`src/rtl/evaluador_condicion_pkg.sv`:
```
// Shared ALU flag definitions and branch/predication condition codes.
package evaluador_condicion_pkg;

  localparam int IDX_N = 0;
  localparam int IDX_Z = 1;
  localparam int IDX_C = 2;
  localparam int IDX_V = 3;

  typedef logic [3:0] flags_t;

  typedef enum logic [3:0] {
    EQ = 4'h0,
    NE = 4'h1,
    CS = 4'h2,
    CC = 4'h3,
    MI = 4'h4,
    PL = 4'h5,
    VS = 4'h6,
    VC = 4'h7,
    HI = 4'h8,
    LS = 4'h9,
    GE = 4'hA,
    LT = 4'hB,
    GT = 4'hC,
    LE = 4'hD,
    AL = 4'hE,
    NV = 4'hF
  } cond_e;

endpackage

```
`src/rtl/evaluador_condicion_decodificador.sv`:
```
// Combinational condition evaluation: (flags, code) -> taken.
module decodificador_condicion
  import evaluador_condicion_pkg::*;
(
  input  flags_t     banderas,
  input  logic [3:0] codigo,
  output logic       tomada
);

  logic n, z, c, v;

  assign n = banderas[IDX_N];
  assign z = banderas[IDX_Z];
  assign c = banderas[IDX_C];
  assign v = banderas[IDX_V];

  always_comb begin
    tomada = 1'b0;
    unique case (cond_e'(codigo))
      EQ: tomada = z;
      NE: tomada = !z;
      CS: tomada = c;
      CC: tomada = !c;
      MI: tomada = n;
      PL: tomada = !n;
      VS: tomada = v;
      VC: tomada = !v;
      HI: tomada = c && !z;
      LS: tomada = !c || z;
      GE: tomada = (n == v);
      LT: tomada = (n != v);
      GT: tomada = !z && (n == v);
      LE: tomada = z || (n != v);
      AL: tomada = 1'b1;
      NV: tomada = 1'b0;
    endcase
  end

endmodule

```
`src/rtl/evaluador_condicion.sv`:
```
// Flag register + condition evaluator with a one-entry result register.
// Define FLAG_FORWARD_EN to evaluate same-edge flag writes with the new flags.
module evaluador_condicion
  import evaluador_condicion_pkg::*;
#(
  parameter int ANCHO_ETIQUETA = 4,
  parameter int ANCHO_CONTADOR = 8
) (
  input  logic                      clk,
  input  logic                      rst,
  input  flags_t                    banderas,
  input  logic                      escribir_banderas,
  input  logic                      cond_valid,
  output logic                      cond_ready,
  input  logic [3:0]                cond_codigo,
  input  logic [ANCHO_ETIQUETA-1:0] cond_etiqueta,
  output logic                      res_valid,
  input  logic                      res_ready,
  output logic                      res_tomada,
  output logic [ANCHO_ETIQUETA-1:0] res_etiqueta,
  output flags_t                    banderas_reg,
  output logic [ANCHO_CONTADOR-1:0] conteo_tomadas
);

  flags_t banderas_eval;
  logic   acepta;
  logic   tomada;

  assign cond_ready = !res_valid || res_ready;
  assign acepta     = cond_valid && cond_ready;

`ifdef FLAG_FORWARD_EN
  assign banderas_eval = escribir_banderas ? banderas : banderas_reg;
`else
  assign banderas_eval = banderas_reg;
`endif

  decodificador_condicion u_dec (
    .banderas (banderas_eval),
    .codigo   (cond_codigo),
    .tomada   (tomada)
  );

  always_ff @(posedge clk or posedge rst) begin
    if (rst) begin
      banderas_reg <= '0;
    end else if (escribir_banderas) begin
      banderas_reg <= banderas;
    end
  end

  always_ff @(posedge clk or posedge rst) begin
    if (rst) begin
      res_valid    <= 1'b0;
      res_tomada   <= 1'b0;
      res_etiqueta <= '0;
    end else if (acepta) begin
      res_valid    <= 1'b1;
      res_tomada   <= tomada;
      res_etiqueta <= cond_etiqueta;
    end else if (res_ready) begin
      res_valid    <= 1'b0;
    end
  end

  // Saturates at all-ones so a long run never reads back as small.
  always_ff @(posedge clk or posedge rst) begin
    if (rst) begin
      conteo_tomadas <= '0;
    end else if (acepta && tomada && (conteo_tomadas != '1)) begin
      conteo_tomadas <= conteo_tomadas + ANCHO_CONTADOR'(1);
    end
  end

endmodule
```
`config.mk`:
```
export PLATFORM = asap7
export DESIGN_NAME = evaluador_condicion
export DESIGN_NICKNAME = d
export VERILOG_FILES = /design/src/rtl/evaluador_condicion_pkg.sv /design/src/rtl/evaluador_condicion_decodificador.sv /design/src/rtl/evaluador_condicion.sv
export SDC_FILE = /design/constraint.sdc
export NUM_CORES = 1
export LEC_CHECK = 0
export ABC_AREA = 1
export BUFFER_PORTS_ARGS = -buffer_cell BUFx3_ASAP7_75t_R
export CORE_ASPECT_RATIO = 0.6
export CORE_MARGIN = 1
export CORE_UTILIZATION = 51
export CORNER = BC
export DETAILED_ROUTE_END_ITERATION = 8
export PLACE_DENSITY = 0.76
export SETUP_SLACK_MARGIN = 10.0
export SYNTH_ARGS = -nofsm -noshare
export SYNTH_HDL_FRONTEND = slang
export SYNTH_SLANG_ARGS = --single-unit
```
`constraint.sdc`:
```
# times in ps, capacitances in fF
create_clock -name clk -period 240 [get_ports clk]
set_input_delay 48 -clock clk [delete_from_list [all_inputs] [get_ports clk]]
set_output_delay 48 -clock clk [all_outputs]
set_load 2 [all_outputs]
```
`asap7_excerpts/config.mk`:
```
# Excerpt of asap7/config.mk
# A value set with ?= is a default, which the design's own settings replace.
export DONT_USE_CELLS          = *x1p*_ASAP7* *xp*_ASAP7*
export DONT_USE_CELLS          += SDF* ICG*
export IO_PLACER_H             ?= M4
export IO_PLACER_V             ?= M5
export MIN_ROUTING_LAYER       ?= M2
export MIN_CLK_ROUTING_LAYER   ?= M4
export MAX_ROUTING_LAYER       ?= M7
```
`asap7_excerpts/tech.lef`:
```
# Excerpt of asap7/lef/asap7_tech_1x_201209.lef
LAYER M2
  TYPE ROUTING ;
  DIRECTION HORIZONTAL ;
  WIDTH 0.018 ;
  PITCH 0.045 0.036 ;
END M2
LAYER M3
  TYPE ROUTING ;
  DIRECTION VERTICAL ;
  PITCH 0.036 ;
  WIDTH 0.018 ;
END M3
LAYER M4
  TYPE ROUTING ;
  DIRECTION HORIZONTAL ;
  PITCH 0.048 ;
  WIDTH 0.024 ;
END M4
LAYER M5
  TYPE ROUTING ;
  DIRECTION VERTICAL ;
  PITCH 0.048 ;
  WIDTH 0.024 ;
END M5
LAYER M6
  TYPE ROUTING ;
  DIRECTION HORIZONTAL ;
  PITCH 0.064 ;
  WIDTH 0.032 ;
END M6
LAYER M7
  TYPE ROUTING ;
  DIRECTION VERTICAL ;
  PITCH 0.064 ;
  WIDTH 0.032 ;
  TYPE ROUTING ;
  DIRECTION VERTICAL ;
END M7
# Excerpt of asap7/lef/asap7sc7p5t_28_R_1x_220121a.lef
SITE asap7sc7p5t
  CLASS CORE ;
  SIZE 0.054 BY 0.270 ;
END asap7sc7p5t
```
`asap7_excerpts/setRC.tcl`:
```
# Excerpt of asap7/setRC.tcl
# kohm/um and fF/um, for estimates until the routed wires are extracted.
set_layer_rc -layer M2 -resistance 4.62311E-02 -capacitance 1.84542E-01
set_layer_rc -layer M3 -resistance 3.63251E-02 -capacitance 1.53955E-01
set_layer_rc -layer M4 -resistance 2.03083E-02 -capacitance 1.89434E-01
set_layer_rc -layer M5 -resistance 1.93005E-02 -capacitance 1.71593E-01
set_layer_rc -layer M6 -resistance 1.18619E-02 -capacitance 1.76146E-01
set_layer_rc -layer M7 -resistance 1.25311E-02 -capacitance 1.47030E-01
set_wire_rc -signal -resistance 3.23151E-02 -capacitance 1.73323E-01
set_wire_rc -clock -resistance 5.13971E-02 -capacitance 1.44549E-01
```
`asap7_excerpts/cells.lib`:
```
/* An excerpt, not the whole library; the values are those that the flow read. It holds, for a
   selection of cell families, the type with the most total area after synthesis of the first run.
   Some cells of the worst setup path after synthesis of the first run are included. Some of that
   path's arcs have their delay table, with only the index points near the path's slews and loads.
   Where several tables fit an arc's edges, the slowest sets its delay; tables that set no delay on
   this path are left out. The other tables are samples, cut to their first index points. All files
   have the units and conditions of the first. Everything else is left out. */
/* asap7/lib/NLDM/asap7sc7p5t_OA_RVT_FF_nldm_211120.lib.gz */
library (asap7sc7p5t_OA_RVT_FF_nldm_211120) {
  delay_model : table_lookup;
  capacitive_load_unit (1,ff);
  leakage_power_unit : "1pW";
  time_unit : "1ps";
  voltage_unit : "1V";
  nom_temperature : 0;
  nom_voltage : 0.77;
  operating_conditions (PVT_0P77V_0C) {
    process : 1;
    temperature : 0;
    voltage : 0.77;
  }
  lu_table_template (delay_template_7x7_x1) {
    variable_1 : input_net_transition;
    variable_2 : total_output_net_capacitance;
  }
  cell (OAI21x1_ASAP7_75t_R) {
    area : 0.11664;
    leakage_power () {
      value : 91.5746;
    }
    pin (Y) {
      direction : output;
      function : "(!A1 * !A2) + (!B)";
      timing () {
        related_pin : "A2";
        timing_sense : negative_unate;
        timing_type : combinational;
        cell_rise (delay_template_7x7_x1) {
          index_1 ("10, 20");
          index_2 ("0.72, 1.44, 2.88, 5.76");
          values ( \
            "8.79694, 10.7015, 14.4116, 21.754", \
            "10.6223, 12.7978, 16.8088, 24.1873" \
          );
        }
      }
    }
    pin (A1) {
      direction : input;
      capacitance : 1.23921;
      rise_capacitance : 1.23921;
      fall_capacitance : 1.22492;
    }
    pin (A2) {
      direction : input;
      capacitance : 1.07892;
      rise_capacitance : 1.07761;
      fall_capacitance : 1.07892;
    }
    pin (B) {
      direction : input;
      capacitance : 1.37889;
      rise_capacitance : 1.37827;
      fall_capacitance : 1.37889;
    }
  }
}
/* asap7/lib/NLDM/asap7sc7p5t_SIMPLE_RVT_FF_nldm_211120.lib.gz */
library (asap7sc7p5t_SIMPLE_RVT_FF_nldm_250407) {
  lu_table_template (delay_template_7x7) {
    variable_1 : input_net_transition;
    variable_2 : total_output_net_capacitance;
  }
  cell (NAND2x2_ASAP7_75t_R) {
    area : 0.1458;
    pin (Y) {
      direction : output;
      function : "(!A) + (!B)";
      timing () {
        related_pin : "A";
        timing_sense : negative_unate;
        timing_type : combinational;
        cell_rise (delay_template_7x7) {
          index_1 ("10, 20");
          index_2 ("5.76, 11.52, 23.04");
          values ( \
            "15.3199, 23.0438, 38.3531", \
            "18.7669, 26.515, 41.8539" \
          );
        }
      }
    }
    pin (A) {
      direction : input;
      capacitance : 2.09909;
      rise_capacitance : 2.09909;
      fall_capacitance : 2.03619;
    }
    pin (B) {
      direction : input;
      capacitance : 2.22176;
      rise_capacitance : 2.21795;
      fall_capacitance : 2.22176;
    }
  }
  cell (NOR2x1_ASAP7_75t_R) {
    area : 0.08748;
    cell_leakage_power : 45.8729;
    leakage_power () {
      value : 45.8729;
    }
    pin (Y) {
      direction : output;
      function : "(!A * !B)";
    }
    pin (A) {
      direction : input;
      capacitance : 1.08944;
      rise_capacitance : 1.05275;
      fall_capacitance : 1.08944;
    }
    pin (B) {
      direction : input;
      capacitance : 1.10419;
      rise_capacitance : 1.10419;
      fall_capacitance : 1.10223;
    }
  }
  cell (NOR2x2_ASAP7_75t_R) {
    area : 0.1458;
    pin (Y) {
      direction : output;
      function : "(!A * !B)";
      timing () {
        related_pin : "A";
        timing_sense : negative_unate;
        timing_type : combinational;
        cell_fall (delay_template_7x7) {
          index_1 ("10, 20, 40");
          index_2 ("1.44, 2.88");
          values ( \
            "8.44666, 10.2645", \
            "10.7156, 13.02", \
            "13.7775, 16.8085" \
          );
        }
      }
    }
    pin (A) {
      direction : input;
      capacitance : 2.10831;
      rise_capacitance : 2.03878;
      fall_capacitance : 2.10831;
    }
    pin (B) {
      direction : input;
      capacitance : 2.22658;
      rise_capacitance : 2.22658;
      fall_capacitance : 2.22236;
    }
  }
  cell (XOR2x1_ASAP7_75t_R) {
    area : 0.17496;
    pin (Y) {
      direction : output;
      function : "(A * !B) + (!A * B)";
      timing () {
        related_pin : "B";
        timing_sense : positive_unate;
        timing_type : combinational;
        when : "!A";
        cell_fall (delay_template_7x7) {
          index_1 ("40, 80, 160");
          index_2 ("2.88, 5.76, 11.52");
          values ( \
            "28.917, 33.0271, 40.3051", \
            "35.9359, 40.1299, 47.4863", \
            "46.1625, 50.6076, 58.0786" \
          );
        }
      }
    }
    pin (A) {
      direction : input;
      capacitance : 1.70045;
      rise_capacitance : 1.70045;
      fall_capacitance : 1.6877;
    }
    pin (B) {
      direction : input;
      capacitance : 1.69692;
      rise_capacitance : 1.69692;
      fall_capacitance : 1.63552;
    }
  }
}
/* asap7/lib/NLDM/asap7sc7p5t_SEQ_RVT_FF_nldm_220123.lib */
library (asap7sc7p5t_SEQ_RVT_FF_nldm_220123) {
  lu_table_template (delay_template_7x7) {
    variable_1 : input_net_transition;
    variable_2 : total_output_net_capacitance;
  }
  power_lut_template (passive_power_template_7x1) {
    variable_1 : input_transition_time;
  }
  cell (DFFASRHQNx1_ASAP7_75t_R) {
    area : 0.37908;
    leakage_power () {
      value : 190.671;
    }
    pin (QN) {
      direction : output;
      function : "IQN";
      timing () {
        related_pin : "CLK";
        timing_sense : non_unate;
        timing_type : rising_edge;
        cell_fall (delay_template_7x7) {
          index_1 ("5, 10, 20");
          index_2 ("2.88, 5.76");
          values ( \
            "46.7566, 56.3899", \
            "48.2945, 57.9249", \
            "51.0991, 60.73" \
          );
        }
      }
    }
    pin (CLK) {
      direction : input;
      capacitance : 0.503152;
      rise_capacitance : 0.503152;
      fall_capacitance : 0.502958;
      internal_power () {
        when : "(!D * !RESETN * !SETN * !QN)";
        rise_power (passive_power_template_7x1) {
          index_1 ("5, 10, 20");
          values ( \
            "0.3345, 0.32966, 0.324972" \
          );
        }
      }
    }
    pin (D) {
      direction : input;
      capacitance : 0.623429;
      rise_capacitance : 0.623429;
      fall_capacitance : 0.620511;
    }
    pin (RESETN) {
      direction : input;
      capacitance : 0.802909;
      rise_capacitance : 0.802909;
      fall_capacitance : 0.800303;
    }
    pin (SETN) {
      direction : input;
      capacitance : 1.16446;
      rise_capacitance : 1.16211;
      fall_capacitance : 1.16446;
    }
    ff (IQN,IQNN) {
      clear : "!SETN";
      clocked_on : "CLK";
      next_state : "!D";
      preset : "!RESETN";
    }
  }
}
```
After elaboration in Yosys (flattened, before gate mapping). Index checks and enable logic that the tools add are counted.

Flip-flop bits (word level): 18. Bits in latches: 0. Bits in writable memories: 0. ROM bits: 0. Output and inout bits: 19. Logic and storage cells: 42. Memories kept: 0.

Add/subtract/negate cells: 1. Multiply operators: 0. Divide/modulo/power cells: 0. $lt $le $gt $ge: 0. Equal/unequal tests: 18. Shift operators: 0. Muxes and demuxes: 3. Bitwise logic cells: 0. Reduce and logical (&&, ||, !) cells: 15.

Operators with widths (number): == test 4 bit (second input constant) (8); == test 4 x 3 -> 1 bit (second input constant) (4); one-hot mux 1 bit (16 select lines) (1); adder 8 x 1 -> 8 bit (second input constant) (1); == test 4 x 2 -> 1 bit (second input constant) (2); != test 8 bit (second input constant) (1); logical AND 1 bit (5); zero test 1 bit (5); == test 4 x 1 -> 1 bit (second input constant) (1); zero test 4 bit (1); logical OR 1 bit (3); 2-to-1 mux 1 bit (2); nonzero test 2 bit (1); == test 1 bit (1); != test 1 bit (1).

Depth between registers and ports, before layout. Gate-level depths: netlist of the first run.

Word-level depth: 5. Gate-level depth with buffers: 11. Gate-level depth less buffers: 10.

Modules after synthesis. Synthesis of the first run repeated with hierarchy kept, for this count alone.

Cell total of the unflattened synthesis: 146. Area total of the unflattened synthesis: 19.187 µm².

Modules (own cells, without submodules): evaluador_condicion (instances 1, cells an instance 96, area an instance 14.011 µm²); decodificador_condicion (instances 1, cells an instance 50, area an instance 5.176 µm²).

Worst setup path before layout of the first run. No wires, ideal clock.

Path kind: register to register. Start: register banderas_reg[3]. End: register conteo_tomadas[7]. Library setup time: 15.1 ps. Arrival time: 176.7 ps. Required time: 224.9 ps. Slack: 48.2 ps. Cell stages (with the launch flop): 9. Path buffers: 0. Period minus slack after synthesis: 191.8 ps. Path through: DFFASRHQNx1 -> XOR2x1 -> NAND2x2 -> NAND2x1 -> OAI21x1 -> NOR2x2 -> NAND2x2 -> NAND2x2 -> OAI21x1.

Word-level cells in the longest chain between the ends: 5. Elaborated cells on any way between the ends: 8. Those cells by class: eq/ne (2); mux (1); reduce/logical (5).

RTL lines: start, declared (line evaluador_condicion.sv:21) `output flags_t banderas_reg,`; start signal, assigned (line evaluador_condicion.sv:48) `banderas_reg <= banderas;`; != test 1 bit / == test 1 bit (equally long branches); logical OR 1 bit / logical AND 1 bit (equally long branches) (line evaluador_condicion_decodificador.sv:33, evaluador_condicion_decodificador.sv:32); one-hot mux 1 bit (16 select lines) * (line evaluador_condicion_decodificador.sv:19) `unique case (cond_e'(codigo))`; logical AND 1 bit * (2 in series) (line evaluador_condicion.sv:70) `end else if (acepta && tomada && (conteo_tomadas != '1)) begin`; end signal, assigned (line evaluador_condicion.sv:71) `conteo_tomadas <= conteo_tomadas + ANCHO_CONTADOR'(1);`; end, declared (line evaluador_condicion.sv:22) `output logic [ANCHO_CONTADOR-1:0] conteo_tomadas`.

Mark *: on every way between the ends. The rest lies on a longest branch, timed or not. A chain may end at the register's enable or synchronous reset.

Worst setup path after layout of the first run.
Start: register conteo_tomadas[0]. End: register conteo_tomadas[3].

Word-level cells in the longest chain between the ends: 2. Elaborated cells on any way between the ends: 3. Those cells by class: add/sub (1); eq/ne (1); reduce/logical (1).

RTL lines: parallel branches: the longest is 2 deep, another holds adder 8 x 1 -> 8 bit.

Several ways; the timed one is not identified.

The excerpt's cells in the synthesized netlist of the first run.
Cells by type: DFFASRHQNx1 (number 18, area 6.823 µm²); NOR2x1 (number 21, area 1.837 µm²); OAI21x1 (number 15, area 1.750 µm²); NAND2x2 (number 6, area 0.875 µm²); NOR2x2 (number 2, area 0.292 µm²); XOR2x1 (number 1, area 0.175 µm²); other types (19) (number 105, area 9.696 µm²); all cells (number 168, area 21.447 µm²).

Slew, load and delay along the worst setup path after synthesis of the first run. No wires, ideal clock.

Path kind: register to register. Launch clock arrival: 0.0 ps.

Arcs: DFFASRHQNx1 (timing arc CLK -> QN, edge in and out rise -> fall, slew at the input 0.0 ps, load capacitance 5.76 fF, cell delay 54.8 ps); XOR2x1 (timing arc B -> Y, edge in and out fall -> fall, slew at the input 40.5 ps, load capacitance 4.37 fF, cell delay 31.1 ps); NAND2x2 (timing arc B -> Y, edge in and out fall -> rise, slew at the input 31.2 ps, load capacitance 2.17 fF, cell delay 13.7 ps); NAND2x1 (timing arc B -> Y, edge in and out rise -> fall, slew at the input 15.3 ps, load capacitance 1.08 fF, cell delay 8.0 ps); OAI21x1 (timing arc A2 -> Y, edge in and out fall -> rise, slew at the input 10.1 ps, load capacitance 2.04 fF, cell delay 12.3 ps); NOR2x2 (timing arc A -> Y, edge in and out rise -> fall, slew at the input 17.9 ps, load capacitance 2.04 fF, cell delay 11.2 ps); NAND2x2 (timing arc A -> Y, edge in and out fall -> rise, slew at the input 12.0 ps, load capacitance 12.13 fF, cell delay 24.6 ps); NAND2x2 (timing arc B -> Y, edge in and out rise -> fall, slew at the input 41.7 ps, load capacitance 2.46 fF, cell delay 11.6 ps); OAI21x1 (timing arc A2 -> Y, edge in and out fall -> rise, slew at the input 15.5 ps, load capacitance 0.62 fF, cell delay 9.5 ps).

Arrival time: 176.7 ps. Required time: 224.9 ps. Slack: 48.2 ps.

==> run metrics, run 1 <==
status=completed; Tightest Pin Transition=111 ps; count of cells resized by post-cts repair=0; Die H=7.02 um; Layout Skew=2.62 ps; CP top delay family=simple AND/OR/NAND/NOR gates; fin worst setup slack=28.5 ps; hold path depth=2; Via density=5.78; routability cong.=0.512; Hold Buf Count CTS=0; first drt pass iteration count=2; layout cell share with drive strength beyond 1=0.305; r2r endpoint=conteo_tomadas[3]; Core Area=40.4 um^2; Hold Path Sink=banderas_reg[2]; CTS tree=built; FF+latch count, synth=18; most frequent cells in the layout=BUFx3, INVx1, NOR2x1; site row count=18; Worst Hold Class=input port to flop; pre-CTS setup slack=31.6 ps; minimum clock period=211 ps; Slew Limit Fails=0; Critical Path AT=234 ps; critical path's most frequent cell=NAND3x1; Slew HR=0.653; gr ovfl total=0; largest family of logic cells by synthesized area=simple AND/OR/NAND/NOR gates; Setup crit start kind=flop; Worst R2R Setup Slack=29 ps; Pleak=0.0138 uW; Compound-Gate Fraction of Synth Area=0.161; hold path startpoint=banderas[2]; post-synth cell types=25; vias in the first global route=1,398; max reg flops=8; P&R area growth vs syn=21.8%; Initial Utilization=0.531; total power=411 uW; nets@finish=238; Die W=10.4 um; synthesized cell area=21.4 um^2; worst vdd ir=0.00343 V; post-synthesis xor/xnor area fraction=0.0537; Clock Latency Late Sink=33 ps; simple-gate share of the synthesized area=0.354; Max Cap Viol=0; placed instance area=25.7 um^2; critical-path maximum fanout=6; Post-route DRC=0; Antenna Cells=0; final worst path period share=0.881; CP required=263 ps; Seq/Total Area, Yosys=0.318; crit-path cells=NOR3x2 > NAND3x1 > NOR3x1 > AOI21x1 > BUFx3 > NAND3x1 > NAND2x1; Max Root-Sink Buffers=2; Max stage delay cell, worst path=DFFASRHQNx1; Setup TNS Final=0 ps; Die ar.=72.8 um^2; fin util=0.646; CTS Sinks=18; Power Dens Cells=15,700 nW/um^2; worst r2r path cells=7; RR Startpoint=conteo_tomadas[0]; I/O pins=36; first-pass GRT wire length=613 um; Initial DRC Count=20; total track usage=0.0641; antenna viol nets, final=0; CTS root buf=BUFx2; Yosys warnings=1; Final Hold Vio Count=0; pin count of the biggest net entering global routing=19; WP buf/inv=1; Crit. End Element=flop; mean post-synth cell area=0.128 um^2; post-CTS setup buffer count=0; slowest cell delay on critical path=63 ps; clock buffer count from CTS=3; H-tree Lvls=1; Fillers=232; final-report setup violation count=0; WL/cell=1.39 um; design area=26.1 um^2; most common cell after layout, fill and taps aside=BUFx3; port bufs=35; fmax=4.73 GHz; final WL=356 um; Mapped Cells=168; Clock Pin Slew Worst Setup and Hold Paths=23 ps; adder-cell share of the synthesized area=0; Setup CP Type=flop to flop; RSZ-0062 raised after global routing=false; DP Wirelength=314 um; total vias in the final route=1,479
==> kinds of logic (layout without fill, tap and decap cells) <==
group,after synthesis,count (layout)
and+or+nand+nor,69,69
buffers and inverters,41,76
AOI/OAI and AO/OA,32,32
DFF,18,18
xor gates and xnor gates,7,7
other,1,18
==> area by class of cell <==
type | instances | area [um^2] | area share
tie | 18 | 0.787 | 0.0301
multi-input combinational | 108 | 12.2 | 0.467
inverter | 36 | 1.74 | 0.0664
clock buffer | 4 | 0.394 | 0.0151
sequential | 18 | 6.82 | 0.261
tap | 36 | 1.05 | 0.0402
timing repair buffer | 36 | 3.15 | 0.121
==> power by group <==
group | switching, uW | internal [uW] | leakage (uW) | total, uW
registers | 28.6 | 116 | 0.00203 | 144
logic | 109 | 86.7 | 0.0115 | 196
clock network | 35.1 | 35.6 | 0.000283 | 70.7
total | 172 | 238 | 0.0138 | 411
==> cell usage after synthesis, drive strengths merged <==
library cell / instances / share of area
INV: 36 / 0.081
NOR2: 23 / 0.099
TIEHI: 1 / 0.0020
AOI21: 7 / 0.038
OR2: 1 / 0.0041
NOR3: 4 / 0.036
NAND2: 24 / 0.11
AO21: 9 / 0.037
DFFASRHQN: 18 / 0.32
AND2: 3 / 0.012
XNOR2: 1 / 0.0082
NAND3: 9 / 0.067
AND3: 5 / 0.020
BUF: 5 / 0.031
XOR2: 6 / 0.046
OA21: 1 / 0.0048
OAI21: 15 / 0.082
==> per-layer routing <==
layer | global-route usage | vias up | wire (um)
M5 | 0.0203 | 0 | 18
M7 | 0 | - | 0
M1 | - | 592 | -
M2 | 0.160 | 781 | 149
M3 | 0.111 | 79 | 153
M4 | 0.0247 | 27 | 34
M6 | 0 | 0 | 0
==> metrics by stage <==
step                hold WS (ps)  instances
global placement            37.0        252
global route                20.9        256
finish                      23.2        256
detailed placement          37.6        252
floorplan                   35.8        185
CTS                         22.6        256
==> worst max path at each step <==
| stage | end | start | slack, ps | depth (start not counted) |
|---|---|---|---|---|
| 4_1_cts | conteo_tomadas[5] | conteo_tomadas[0] | 30 | 7 |
| 6_report | conteo_tomadas[3] | conteo_tomadas[0] | 29 | 7 |
| 5_1_grt | conteo_tomadas[2] | conteo_tomadas[0] | 22 | 7 |
| 3_3_place_gp | conteo_tomadas[1] | conteo_tomadas[0] | 35 | 7 |
| 3_5_place_dp | conteo_tomadas[4] | conteo_tomadas[0] | 32 | 7 |
| 2_1_floorplan | conteo_tomadas[7] | banderas_reg[3] | 48 | 8 |
==> worst reg2reg max path, stage by stage (launching register included) <==
cell and delay [ps]:
DFFASRHQNx1 63, NOR3x2 25, NAND3x1 24, NOR3x1 18
AOI21x1 23, BUFx3 26, NAND3x1 12, NAND2x1 10
(Power assumes the default switching activity.)
==> run 2: changes to the inputs <==
--- a/config.mk
+++ b/config.mk
@@ -12,7 +12,7 @@
 export CORE_UTILIZATION = 51
 export CORNER = BC
 export DETAILED_ROUTE_END_ITERATION = 8
-export PLACE_DENSITY = 0.76
+export PLACE_DENSITY_LB_ADDON = 0.05
 export SETUP_SLACK_MARGIN = 10.0
 export SYNTH_ARGS = -nofsm -noshare
 export SYNTH_HDL_FRONTEND = slang
==> run metrics, run 2 (synthesis gave the netlist of run 1 again) <==
power share of the clock group=0.126; Initial Utilization=0.531; Max stage delay cell, worst path=DFFASRHQNx1; Setup CP Type=flop to flop; Tightest Pin Transition=112 ps; CTS Sinks=18; routability cong.=0.504; wl on M2=170 um; post-CTS setup buffer count=0; Core Area=40.4 um^2; max reg flops=8; Power Dens Cells=15,000 nW/um^2; Worst Hold Class=input port to flop; M3 Routed Length=150 um; final-report setup violation count=0; fmax=4.57 GHz; CP top delay family=simple AND/OR/NAND/NOR gates; gr ovfl total=0; RSZ-0062 raised after global routing=false; WL/cell=1.44 um; most frequent cells in the layout=BUFx3, INVx1, NOR2x1; CTS root buf=BUFx2; pin count of the biggest net entering global routing=19; most common cell after layout, fill and taps aside=BUFx3; placed insts=251; vias in the first global route=1,362; first-pass GRT wire length=611 um; Die ar.=72.8 um^2; nets@finish=237; Hold Buf Count CTS=0; CP required=270 ps; Slew Limit Fails=0; design area=25.9 um^2; clock buffer count from CTS=3; Sw Ratio=0.435; Final Hold Vio Count=0; Crit. End Element=flop; H-tree Lvls=1; final worst path period share=0.913; total power=388 uW; Slew HR=0.649; sequential share of power=0.371; Initial DRC Count=25; port bufs=35; Worst R2R Setup Slack=21 ps; first drt pass iteration count=2; Antenna Cells=0; DP Wirelength=317 um; crit-path cells=NOR3x2 > NAND3x1 > NOR3x1 > AOI21x1 > INVx4 > OAI21x1 > NAND2x1; worst vdd ir=0.00369 V; critical-path maximum fanout=8; total vias in the final route=1,460; final hold slack=24.1 ps; layout cell share with drive strength beyond 1=0.298; Pleak=0.0136 uW; minimum clock period=219 ps; Layout Skew=2.30 ps; P&R area growth vs syn=20.6%; final WL=367 um; Psw=169 uW; Max Root-Sink Buffers=2; I/O pins=36; WP buf/inv=1; Int Power=219 uW; antenna viol nets, final=0; final std cells w/o fill=254; Critical Path AT=249 ps; Max Cap Viol=0; Clock Latency Late Sink=32 ps; count of cells resized by post-cts repair=0; site row count=18; Via density=5.75; Setup crit start kind=flop; status=completed; Post-route DRC=0; Setup TNS Final=0 ps; total track usage=0.0653; Die H=7.02 um; placed instance area=25.6 um^2; Combinational Power Share=0.503; slowest cell delay on critical path=63 ps; CTS tree=built; Clock Pin Slew Worst Setup and Hold Paths=21 ps; Die W=10.4 um; M4 routed WL=35 um
[run 2: final cells by class]
type                            instances  area [um^2]
Multi-Input combinational cell        108         12.2
Fill cell                             233         14.6
Sequential cell                        18         6.82
Clock buffer                            3        0.219
Timing Repair Buffer                   35         3.06
Tie cell                               18        0.787
Inverter                               36         1.74
Tap cell                               36         1.05
[run 2: per-stage QoR]
stage | setup WS (ps) | utilization
after floorplan | 48.2 | -
after global placement | 28.6 | 0.635
after detailed placement | 23.5 | 0.635
after CTS | 21.5 | 0.640
after global routing | 14.0 | 0.640
final | 21.0 | 0.640
[run 2: routing by layer]
layer	vias up	GRT usage	share of wire
M4	15	0.0318	0.095
M6	0	0	0
M5	0	0.0173	0.027
M2	779	0.166	0.46
M3	76	0.108	0.41
M1	590	-	-
M7	-	0	0
[run 2: path summary, 6_finish.rpt]
check / startpoint / end / cells after the start
worst max-delay path: conteo_tomadas[0] / conteo_tomadas[4] / 7
worst min-delay path: banderas[3] / banderas_reg[3] / 2
worst max register to register: conteo_tomadas[0] / conteo_tomadas[4] / 7
worst min register to register: conteo_tomadas[7] / conteo_tomadas[7] / 1
max in group asynchronous: rst / banderas_reg[3] / 2
min in group asynchronous: rst / res_valid / 2
[run 2: power groups by stage]
stage	logic (uW)	registers [uW]	clock network, uW
CTS	197	144	50.7
global placement	194	146	0
global route	203	145	53.3
detailed placement	197	147	0
floorplan	152	143	0
finish	195	144	49.1
==> run 3: changes to the inputs <==
--- a/config.mk
+++ b/config.mk
@@ -14,6 +14,7 @@
 export DETAILED_ROUTE_END_ITERATION = 8
 export PLACE_DENSITY_LB_ADDON = 0.05
 export SETUP_SLACK_MARGIN = 10.0
+export SLEW_MARGIN = 20
 export SYNTH_ARGS = -nofsm -noshare
 export SYNTH_HDL_FRONTEND = slang
 export SYNTH_SLANG_ARGS = --single-unit
==> constraint.sdc (replaced) <==
# times in ps, capacitances in fF
create_clock -name clk -period 240 [get_ports clk]
set_input_delay 36 -clock clk [delete_from_list [all_inputs] [get_ports clk]]
set_output_delay 36 -clock clk [all_outputs]
set_load 2 [all_outputs]
==> run metrics, run 3 (synthesis gave the netlist of run 1 again) <==
M3 Track Usage GR=0.107; total vias in the final route=1,438; first-pass GRT wire length=625 um; H-tree Lvls=1; Setup crit start kind=flop; fmax=4.52 GHz; Slew Limit Fails=0; I/O pins=36; Die H=7.02 um; Slew HR=0.635; GR Layer Usage M4=0.0285; WL/cell=1.42 um; DP Wirelength=315 um; Tightest Pin Transition=117 ps; slowest cell delay on critical path=64 ps; M2 Use GR=0.175; site row count=18; Worst Hold Class=input port to flop; Initial Utilization=0.531; post-CTS setup buffer count=0; Power Dens Cells=15,700 nW/um^2; WP buf/inv=1; routability cong.=0.513; critical-path maximum fanout=8; CTS Sinks=18; Fillers=225; Max Cap Viol=0; clock buffer count from CTS=3; pin count of the biggest net entering global routing=19; antenna viol nets, final=0; Crit. End Element=flop; CTS root buf=BUFx2; total track usage=0.0664; Hold Buf Count CTS=0; P&R area growth vs syn=21.4%; busiest grt layer=M2; RSZ-0062 raised after global routing=false; Final Hold Vio Count=0; nets@finish=237; final-report setup violation count=0; vias in the first global route=1,383; most common cell after layout, fill and taps aside=BUFx3; Core Area=40.4 um^2; layout cell share with drive strength beyond 1=0.301; most frequent cells in the layout=BUFx3, INVx1, NOR2x1; Die W=10.4 um; Pleak=0.0137 uW; Layout Skew=4.19 ps; Setup TNS Final=0 ps; worst vdd ir=0.00375 V; Setup CP Type=flop to flop; CP required=269 ps; Critical Path AT=250 ps; count of cells resized by post-cts repair=0; Clock Pin Slew Worst Setup and Hold Paths=25 ps; gr ovfl total=0; Max Root-Sink Buffers=2; Max stage delay cell, worst path=DFFASRHQNx1; Clock Latency Late Sink=34 ps; final worst path period share=0.921; minimum clock period=221 ps; Antenna Cells=0; first drt pass iteration count=2; status=completed; crit-path cells=NOR3x2 > NAND3x1 > NOR3x1 > AOI21x1 > INVx4 > OAI21x1 > NAND2x1; port bufs=35; max reg flops=8; Initial DRC Count=16; final WL=361 um; Post-route DRC=0; Via density=5.64; total power=409 uW; CP top delay family=simple AND/OR/NAND/NOR gates; CTS tree=built; Die ar.=72.8 um^2
-- run 3: power breakdown --
group	switching (uW)	total [uW]	leakage, uW	internal [uW]
registers	28.4	144	0.00203	116
clock network	35.1	70.7	0.000283	35.6
logic	108	195	0.0114	86.2
-- run 3: stage by stage --
step	instances	util	hold WS, ps	setup slack (ps)	area (um^2)
2_1_floorplan	185	-	35.8	48.2	22.2
3_3_place_gp	251	0.635	37.2	29.3	25.6
3_5_place_dp	251	0.635	37.5	22.7	25.6
4_1_cts	255	0.644	10.0	19.8	26.0
5_1_grt	255	0.644	7.98	10.7	26.0
6_report	255	0.644	9.40	19.0	26.0
-- run 3: path summary, 6_finish.rpt --
path	end	slack, ps	from	cells after the start
max	conteo_tomadas[3]	19	conteo_tomadas[0]	7
min	banderas_reg[3]	9	banderas[3]	2
max reg2reg	conteo_tomadas[3]	19	conteo_tomadas[0]	7
min reg2reg	conteo_tomadas[7]	38	conteo_tomadas[7]	1
max in group asynchronous	conteo_tomadas[4]	195	rst	2
min in group asynchronous	res_valid	23	rst	2
-- run 3: routing by layer --
metal | wire length (um) | share of wire
M7 | 0 | 0
M6 | 0 | 0
M5 | 13 | 0.036
M4 | 36 | 0.10
M3 | 141 | 0.39
M2 | 170 | 0.47
-- run 3: final cells by class --
class / instances / area (um^2) / area share
tie: 18 / 0.787 / 0.0302
timing repair buffer: 35 / 3.06 / 0.118
clock buffer: 4 / 0.394 / 0.0151
sequential: 18 / 6.82 / 0.262
multi-input combinational: 108 / 12.2 / 0.468
inverter: 36 / 1.74 / 0.0666
tap: 36 / 1.05 / 0.0403
-- run 3: worst reg2reg max path: cells and delay by family, from the launching register on --
family	cells	stage delay (ps)
simple gates	4	73
compound gates	2	59
flops	1	64
buf+inv	1	21
